## config.mk

```make
export PLATFORM = ihp-sg13g2
export DESIGN_NAME = rr_arbiter_flat
export DESIGN_NICKNAME = d
export VERILOG_FILES = /design/src/rtl/rr_arbiter_if.sv /design/src/rtl/rr_arbiter.sv /design/src/flat_wrapper.sv
export SDC_FILE = /design/constraint.sdc
export NUM_CORES = 1
export LEC_CHECK = 0
export ABC_CLOCK_PERIOD_IN_PS = 1600
export BUFFER_PORTS_ARGS = -buffer_cell sg13g2_buf_2
export CORE_AREA = 20 20 83 86
export CTS_BUF_LIST = sg13g2_buf_4 sg13g2_buf_8
export CTS_CLUSTER_SIZE = 4
export DETAILED_ROUTE_END_ITERATION = 12
export DIE_AREA = 0 0 103 106
export HOLD_SLACK_MARGIN = 0.15
export PLACE_DENSITY = 0.75
export SETUP_SLACK_MARGIN = 0.3
export SLEW_MARGIN = 10
export SYNTH_ARGS = -nofsm -noshare
export SYNTH_HDL_FRONTEND = slang
export SYNTH_SLANG_ARGS = --single-unit
```

## constraint.sdc

```tcl
create_clock -name clk -period 1.6 [get_ports clk]
set_clock_uncertainty 0.2 [all_clocks]
set_input_delay 0.08 -clock clk [delete_from_list [all_inputs] [get_ports clk]]
set_output_delay 0.08 -clock clk [all_outputs]
set_load 0.02 [all_outputs]
```

## src/rtl/rr_arbiter_if.sv

```systemverilog
// Request/grant bundle between N bus masters and the rr_arbiter.
// master drives request and sees the grant; slave is the arbiter side.
interface rr_arbiter_if #(
  parameter int N = 4
) ();
  localparam int IDW = (N > 1) ? $clog2(N) : 1;

  logic [N-1:0]   request;
  logic [N-1:0]   grant;
  logic [IDW-1:0] grant_id;
  logic           grant_valid;

  modport master (
    output request,
    input  grant,
    input  grant_id,
    input  grant_valid
  );

  modport slave (
    input  request,
    output grant,
    output grant_id,
    output grant_valid
  );
endinterface

```

## src/rtl/rr_arbiter.sv

```systemverilog
// N-way arbiter: registered one-hot grant, round-robin or fixed priority,
// pre-empts an owner after MAX_HOLD cycles when others wait.
// Ports: clk, rst (async active-low), bus (request in; grant/id/valid out).
module rr_arbiter #(
  parameter int N        = 4,
  parameter int MAX_HOLD = 4,
  parameter int RR_MODE  = 1
) (
  input  logic         clk,
  input  logic         rst,
  rr_arbiter_if.slave  bus
);
  localparam int IDW = (N > 1) ? $clog2(N) : 1;
  localparam logic [7:0] MAXH = 8'(MAX_HOLD);

  typedef enum logic {
    IDLE,
    GRANTED
  } state_t;

  state_t         state_q, state_d;
  logic [N-1:0]   grant_q, grant_d;
  logic [IDW-1:0] id_q, id_d;
  logic           valid_q;
  logic [IDW-1:0] ptr_q, ptr_d;
  logic [7:0]     hcnt_q, hcnt_d;

  logic [N-1:0]   cand;
  logic           own_req;
  logic           hi_hit, lo_hit, win_hit;
  logic [IDW-1:0] hi_idx, lo_idx, win_idx;
  logic           take;

  // The owner is always excluded from the candidates; in IDLE grant_q
  // is zero, so this is plain request there.
  assign cand    = bus.request & ~grant_q;
  assign own_req = |(bus.request & grant_q);

  // lo: lowest set bit overall. hi: lowest set bit at or above ptr.
  // Round-robin prefers hi and falls back to lo, giving the wrap.
  always_comb begin
    hi_hit = 1'b0;
    hi_idx = '0;
    lo_hit = 1'b0;
    lo_idx = '0;
    for (int i = N - 1; i >= 0; i--) begin
      if (cand[i]) begin
        lo_hit = 1'b1;
        lo_idx = IDW'(i);
        if (i >= int'(ptr_q)) begin
          hi_hit = 1'b1;
          hi_idx = IDW'(i);
        end
      end
    end
    win_hit = lo_hit;
    win_idx = (RR_MODE != 0 && hi_hit) ? hi_idx : lo_idx;
  end

  always_comb begin
    state_d = state_q;
    grant_d = grant_q;
    id_d    = id_q;
    ptr_d   = ptr_q;
    hcnt_d  = hcnt_q;
    take    = 1'b0;
    unique case (state_q)
      IDLE: begin
        take = win_hit;
      end
      GRANTED: begin
        if (!own_req) begin
          if (win_hit) begin
            take = 1'b1;
          end else begin
            state_d = IDLE;
            grant_d = '0;
            id_d    = '0;
            hcnt_d  = '0;
          end
        end else if (hcnt_q < MAXH) begin
          hcnt_d = hcnt_q + 8'd1;
        end else begin
          take = win_hit;
        end
      end
    endcase
    if (take) begin
      state_d = GRANTED;
      grant_d = N'(1) << win_idx;
      id_d    = win_idx;
      ptr_d   = (win_idx == IDW'(N - 1)) ? '0 : win_idx + 1'b1;
      hcnt_d  = 8'd1;
    end
  end

  always_ff @(posedge clk or negedge rst) begin
    if (!rst) begin
      state_q <= IDLE;
      grant_q <= '0;
      id_q    <= '0;
      valid_q <= 1'b0;
      ptr_q   <= '0;
      hcnt_q  <= '0;
    end else begin
      state_q <= state_d;
      grant_q <= grant_d;
      id_q    <= id_d;
      valid_q <= |grant_d;
      ptr_q   <= ptr_d;
      hcnt_q  <= hcnt_d;
    end
  end

  assign bus.grant       = grant_q;
  assign bus.grant_id    = id_q;
  assign bus.grant_valid = valid_q;
endmodule

```

## src/flat_wrapper.sv

```systemverilog
// flat-port wrapper written by rule: the top's interface ports become plain ports
module rr_arbiter_flat 
#(
  parameter int N        = 4,
  parameter int MAX_HOLD = 4,
  parameter int RR_MODE  = 1
)
  (clk, rst, bus_request, bus_grant, bus_grant_id, bus_grant_valid);
  rr_arbiter_if #(.N(N)) bus_i ();
  input  logic clk;
  input  logic rst;
  input wire logic [$bits(bus_i.request)-1:0] bus_request;
  output wire logic [$bits(bus_i.grant)-1:0] bus_grant;
  output wire logic [$bits(bus_i.grant_id)-1:0] bus_grant_id;
  output wire logic [$bits(bus_i.grant_valid)-1:0] bus_grant_valid;
  assign bus_i.request = bus_request;
  assign bus_grant = bus_i.grant;
  assign bus_grant_id = bus_i.grant_id;
  assign bus_grant_valid = bus_i.grant_valid;
  rr_arbiter #(.N(N), .MAX_HOLD(MAX_HOLD), .RR_MODE(RR_MODE)) u_core (.clk(clk), .rst(rst), .bus(bus_i));
endmodule
```

==> results of run 1 <==
worst max-delay path: stages, from the launching register on:
cell and delay [ps]:
dfrbpq_2 190, nor4_2 180, nand3_1 180, o21ai_1 200
buf_1 120, nor4_1 50, o21ai_1 160, nand4_1 110
layout make-up:
cell class                      instances  share of cell area
Clock buffer                            5              0.0297
Clock inverter                          2             0.00446
Inverter                                6              0.0134
Multi-Input combinational cell         92               0.384
Sequential cell                        18               0.366
Timing Repair Buffer                   49               0.203
layer usage:
metal,wire (um),part of all wire
Metal5,4,0.00095
Metal2,2270,0.54
Metal4,443,0.11
Metal3,1490,0.35
what timing repair did:
action,CTS,global route
gates resized for setup,13,11
gates cloned,0,0
setup buffers,14,6
endpoints found under the setup margin,16,16
hold endpoints to repair,19,3
pin swaps,13,10
sequential cells by signal (all words and copies together), names as in the netlist:
signal                  cells
u_core.bus.grant            4
u_core.bus.grant_id         2
u_core.bus.grant_valid      1
u_core.hcnt_q               8
u_core.ptr_q                2
u_core.state_q              1
per-stage QoR:
stage	cells	util	setup slack, ps	power (uW)	hold WS [ps]
floorplan	118	-	265	1360	-23.0
global placement	135	0.524	114	1540	66.1
detailed placement	135	0.524	31.7	1550	68.7
CTS	166	0.625	225	1910	73.1
global route	172	0.647	-80.8	2170	100
finish	172	0.647	92.1	2030	87.9
cells by family after synthesis:
group / synth area share
compound gates: 0.154
buf+inv: 0.0296
flops: 0.480
xor+xnor: 0.0158
simple gates: 0.320
path summary, 6_finish.rpt:
kind,to,slack (ps),depth (start not counted)
setup reg to reg,u_core.bus.grant_valid,90,7
max in group asynchronous,u_core.ptr_q[1],670,3
min in group asynchronous,u_core.hcnt_q[4],240,2
hold / removal,u_core.ptr_q[1],90,4
setup / recovery,u_core.bus.grant_valid,90,7
hold reg to reg,u_core.hcnt_q[0],150,1
placed cells by master, fill, tap and decap left out, drive strengths merged, types with 2 or more instances in the layout:
master,n
buf,44
dfrbpq,18
nor2,14
dlygate4sd3,10
o21ai,9
a21oi,9
nand3,8
a22oi,8
inv,8
nand2b,8
nand2,7
and2,6
nor2b,5
nand4,3
nor4,3
and3,3
and4,3
xor2,2
where the power goes:
| part | switching, uW | internal (uW) |
|---|---|---|
| sequential | 86.5 | 814 |
| combinational | 487 | 426 |
| clock | 96.9 | 118 |
==> results.sh, run 1 <==
export IMPL_status="finished clean"
export IMPL_synth_cells=118
export IMPL_min_path_type="input pin to flip-flop"
export IMPL_cp_required_ps=1450
export IMPL_rsz0062_at_grt="true"
export IMPL_synth_top_cells_by_area="dfrbpq_1 48%, nor2_1 5.5%, a22oi_1 4.7%"
export IMPL_cts_hold_fix_buffers=10
export IMPL_dpl_cell_area_sq_um=1980
export IMPL_antenna_found_initial=0
export IMPL_vias=1118
export IMPL_max_slew_margin=0.909
export IMPL_numPortBuffers=12
export IMPL_cap_violations=0
export IMPL_hold_viol=0
export IMPL_cts_root_buf="buf_4"
export IMPL_layout_drive_gt1_share=0.267
export IMPL_slew_viol_final=0
export IMPL_crit_fanout=3
export IMPL_crit_start="u_core.hcnt_q[6]"
export IMPL_critPathCaptureType="flip-flop"
export IMPL_yosys_warnings=1
export IMPL_ys_flop_type="dfrbpq_1"
export IMPL_cts_tree="built"
export IMPL_start_util=0.487
export IMPL_insertion_delay_ps=180
export IMPL_hp_start="bus_request[0]"
export IMPL_core_area_sq_um=3770
export IMPL_initialDrtViolationCount=158
export IMPL_viasPerCell=6.50
export IMPL_synth_top_area_share=0.480
export IMPL_use_metal2=0.160
export IMPL_syn_area_sq_um=1840
export IMPL_grt_max_degree=9
export IMPL_grt_overflow=0
export IMPL_die_h_um=106
export IMPL_ys_seq_area_frac=0.480
export IMPL_syn_to_final_growth_pct=33.0
export IMPL_io_pins=13
export IMPL_grt_pass1_wl_mm=6.54
export IMPL_fin_setup_tns_ps=0
export IMPL_dr_pass1_iters=4
export IMPL_htreeDepth=2
export IMPL_finalCritPeriodShare=0.942
export IMPL_cts_sinks=18
export IMPL_fillers=179
export IMPL_cts_made_buffers=5
export IMPL_clock_path_buffers=2
export IMPL_fin_area_sq_um=2440
export IMPL_nWellTaps=0
export IMPL_fmax_mhz=663
export IMPL_multi_input_area_sq_um=938
export IMPL_synth_most_common_cell="dfrbpq_1"
export IMPL_place_congestion=0.474
export IMPL_dpl_hpwl_mm=2.68
export IMPL_route_detailed_drc=0
export IMPL_setup_viol=0
export IMPL_fanout_violations=0
export IMPL_grt_usage=0.0558
export IMPL_min_period_ps=1510
export IMPL_grt_pass1_vias=1050
export IMPL_ys_top_cells_by_count="18 x dfrbpq_1, 14 x nor2_1, 9 x o21ai_1"
export IMPL_yosys_register_bits=18
export IMPL_avgSynthCellArea_sq_um=15.6
export IMPL_path_class="flip-flop to flip-flop"
export IMPL_detail_route_antenna_nets=0
export IMPL_routedWlPerCell_um=24.5
export IMPL_regArea_sq_um=893
export IMPL_use_metal4=0.00782
export IMPL_yosys_area_top_type="dfrbpq_1"
export IMPL_cp_start_kind="flip-flop"
export IMPL_grt_busiest_layer="Metal2"
export IMPL_nets=178
export IMPL_path_clk_slew_ps=40
export IMPL_grtUsagemetal3=0.0704
export IMPL_power_density_nw_per_um2=831
export IMPL_die_area_sq_um=10900
export IMPL_diodes=0
export IMPL_leakage_uw=0.103
export IMPL_fp_row_count=16
export IMPL_die_w_um=103
export IMPL_yosysUniqueCellTypes=27
export IMPL_tightest_slew_ps=229
export IMPL_syn_nets=124
export IMPL_crit_arrival_ps=1350
export IMPL_ir_drop_v=0.0143
export IMPL_drt_wl_total_mm=4.21
export IMPL_r2r_start="u_core.hcnt_q[6]"
Note: power is estimated with default switching activity, not from simulation.
==> inputs of run 2 (changes only) <==
--- a/config.mk
+++ b/config.mk
@@ -15,7 +15,7 @@
 export HOLD_SLACK_MARGIN = 0.15
 export PLACE_DENSITY = 0.75
 export SETUP_SLACK_MARGIN = 0.3
-export SLEW_MARGIN = 10
+export SLEW_MARGIN = 15
 export SYNTH_ARGS = -nofsm -noshare
 export SYNTH_HDL_FRONTEND = slang
 export SYNTH_SLANG_ARGS = --single-unit
==> constraint.sdc (replaced) <==
create_clock -name clk -period 1.6 [get_ports clk]
set_clock_uncertainty 0.2 [all_clocks]
set_input_delay 0.32 -clock clk [delete_from_list [all_inputs] [get_ports clk]]
set_output_delay 0.32 -clock clk [all_outputs]
set_load 0.02 [all_outputs]
==> run 2 against run 1 <==
Compared with the run above: wire length shrank 6.3%; critical path depth stayed put; first-iteration DRC count shrank 47%; count of clock-buffer cells in the layout is the same; maximum frequency rose by 6.9%; highest routed layer is now Metal4.
==> results.sh, run 2 (synthesis results as in run 1) <==
export IMPL_status="finished clean"
export IMPL_die_area_sq_um=10900
export IMPL_place_congestion=0.474
export IMPL_cts_sinks=18
export IMPL_diodes=0
export IMPL_grt_pass1_vias=1054
export IMPL_setup_viol=0
export IMPL_hold_viol=0
export IMPL_dr_pass1_iters=4
export IMPL_nWellTaps=0
export IMPL_die_w_um=103
export IMPL_detail_route_antenna_nets=0
export IMPL_insertion_delay_ps=190
export IMPL_routedWlPerCell_um=22.8
export IMPL_cts_root_buf="buf_4"
export IMPL_max_slew_margin=0.908
export IMPL_rsz0062_at_grt="true"
export IMPL_start_util=0.487
export IMPL_layout_drive_gt1_share=0.237
export IMPL_grt_overflow=0
export IMPL_cp_required_ps=1440
export IMPL_cp_start_kind="flip-flop"
export IMPL_largest_reg_flops=8
export IMPL_leakage_uw=0.0997
export IMPL_power_density_nw_per_um2=829
export IMPL_slowest_delay_ps=190
export IMPL_dr_wl_metal3_mm=1.49
export IMPL_min_path_type="flip-flop to flip-flop"
export IMPL_fin_area_sq_um=2390
export IMPL_critPathCaptureType="flip-flop"
export IMPL_slew_viol_final=0
export IMPL_tightest_slew_ps=230
export IMPL_path_buf_inv=1
export IMPL_fanout_violations=0
export IMPL_hp_start="u_core.state_q"
export IMPL_vias=1081
export IMPL_finalCritPeriodShare=0.881
export IMPL_fp_row_count=16
export IMPL_r2r_start="u_core.hcnt_q[7]"
export IMPL_cts_tree="built"
export IMPL_fin_setup_tns_ps=0
export IMPL_antenna_found_initial=0
export IMPL_path_class="flip-flop to flip-flop"
export IMPL_htreeDepth=2
export IMPL_core_area_sq_um=3770
export IMPL_ir_drop_v=0.00498
export IMPL_viasPerCell=6.25
export IMPL_crit_arrival_ps=1250
export IMPL_grt_usage=0.0550
export IMPL_path_clk_slew_ps=40
export IMPL_slowest_stage="dfrbpq_2"
export IMPL_crit_fanout=6
export IMPL_die_h_um=106
export IMPL_syn_to_final_growth_pct=30.1
export IMPL_power_uw=1980
export IMPL_grt_max_degree=9
export IMPL_io_pins=13
export IMPL_crit_family="simple AND/OR/NAND/NOR gates"
export IMPL_largest_register="u_core.hcnt_q"
export IMPL_crit_start="u_core.hcnt_q[7]"
export IMPL_initialDrtViolationCount=83
export IMPL_numPortBuffers=12
export IMPL_wl_metal2_mm=2.30
export IMPL_min_period_ps=1410
export IMPL_final_common_cell="buf_1"
export IMPL_fmax_mhz=709
export IMPL_grt_pass1_wl_mm=6.51
export IMPL_drt_wl_total_mm=3.94
export IMPL_cts_made_buffers=5
export IMPL_dpl_hpwl_mm=2.73
export IMPL_wl_metal4_um=152
export IMPL_stdcell_count=173
export IMPL_cap_violations=0
export IMPL_clock_path_buffers=2
export IMPL_nets=178
export IMPL_cp_cell_sequence="nor4_2 > nand3_1 > o21ai_1 > buf_2 > nor2b_2 > a21oi_2 > nand4_1"
export IMPL_route_detailed_drc=0
export IMPL_layout_common_cells="24 x buf_1, 18 x buf_2, 14 x nor2_1"
export IMPL_dpl_cell_area_sq_um=2040
export IMPL_dp_cells=144
-- run 2: changes by cell type in the layout (fill, tap and decap cells not counted) --
cell,before,now
buf_1,20,24
buf_8,1,0
dfrbpq_1,12,11
dfrbpq_2,6,7
dlygate4sd3_1,10,7
inv_1,8,9
nand2_1,5,6
nand2_2,2,1
nand2b_1,7,6
nand2b_2,1,2
nor2_1,9,14
nor2_2,5,0
-- run 2: layout make-up --
cell class | instances | area [sq um]
Clock buffer | 5 | 72.6
Clock inverter | 3 | 16.3
Fill cell | 203 | 1380
Inverter | 6 | 32.7
Multi-Input combinational cell | 92 | 922
Sequential cell | 18 | 894
Timing Repair Buffer | 49 | 452
-- run 2: timing repair --
action,in CTS,in global routing
pin swaps,13,12
endpoints found under the hold margin,7,0
setup buffers,7,7
gates resized for setup,13,5
hold buffers,7,0
endpoints found under the setup margin,16,16
-- run 2: path summary, 6_finish.rpt --
check,to,slack [ps],depth (start not counted)
max,u_core.bus.grant_valid,190,7
min,u_core.state_q,150,2
max reg2reg,u_core.bus.grant_valid,190,7
min reg2reg,u_core.state_q,150,2
max in group asynchronous,u_core.hcnt_q[5],770,2
min in group asynchronous,u_core.ptr_q[1],160,1
-- run 2: tightest hold or removal path: cells and delay by family (launching register included) --
family	cells	cell delay (ps)
DFF	1	200
AOI/OAI and AO/OA	1	60
buffers and inverters	1	50
-- run 2: routing by layer --
| layer | vias to the layer above | share of wire | global-route usage |
|---|---|---|---|
| Metal2 | 503 | 0.58 | 0.160 |
| Metal1 | 541 | - | - |
| Metal3 | 37 | 0.38 | 0.0734 |
| Metal5 | - | 0 | 0 |
| Metal4 | 0 | 0.039 | 0 |
-- run 2: power breakdown --
part	internal, uW	switching [uW]
Clock	120	107
Combinational	408	451
Sequential	815	79.2
Total	1340	637
-- run 2: metrics by stage --
| step | worst slack [ps] | hold WS (ps) | utilization |
|---|---|---|---|
| floorplan | 265 | 72.7 | - |
| global placement | 74.7 | 85.9 | 0.541 |
| detailed placement | 7.06 | 90.1 | 0.541 |
| CTS | 213 | 155 | 0.616 |
| global route | 81.5 | 159 | 0.633 |
| finish | 190 | 149 | 0.633 |
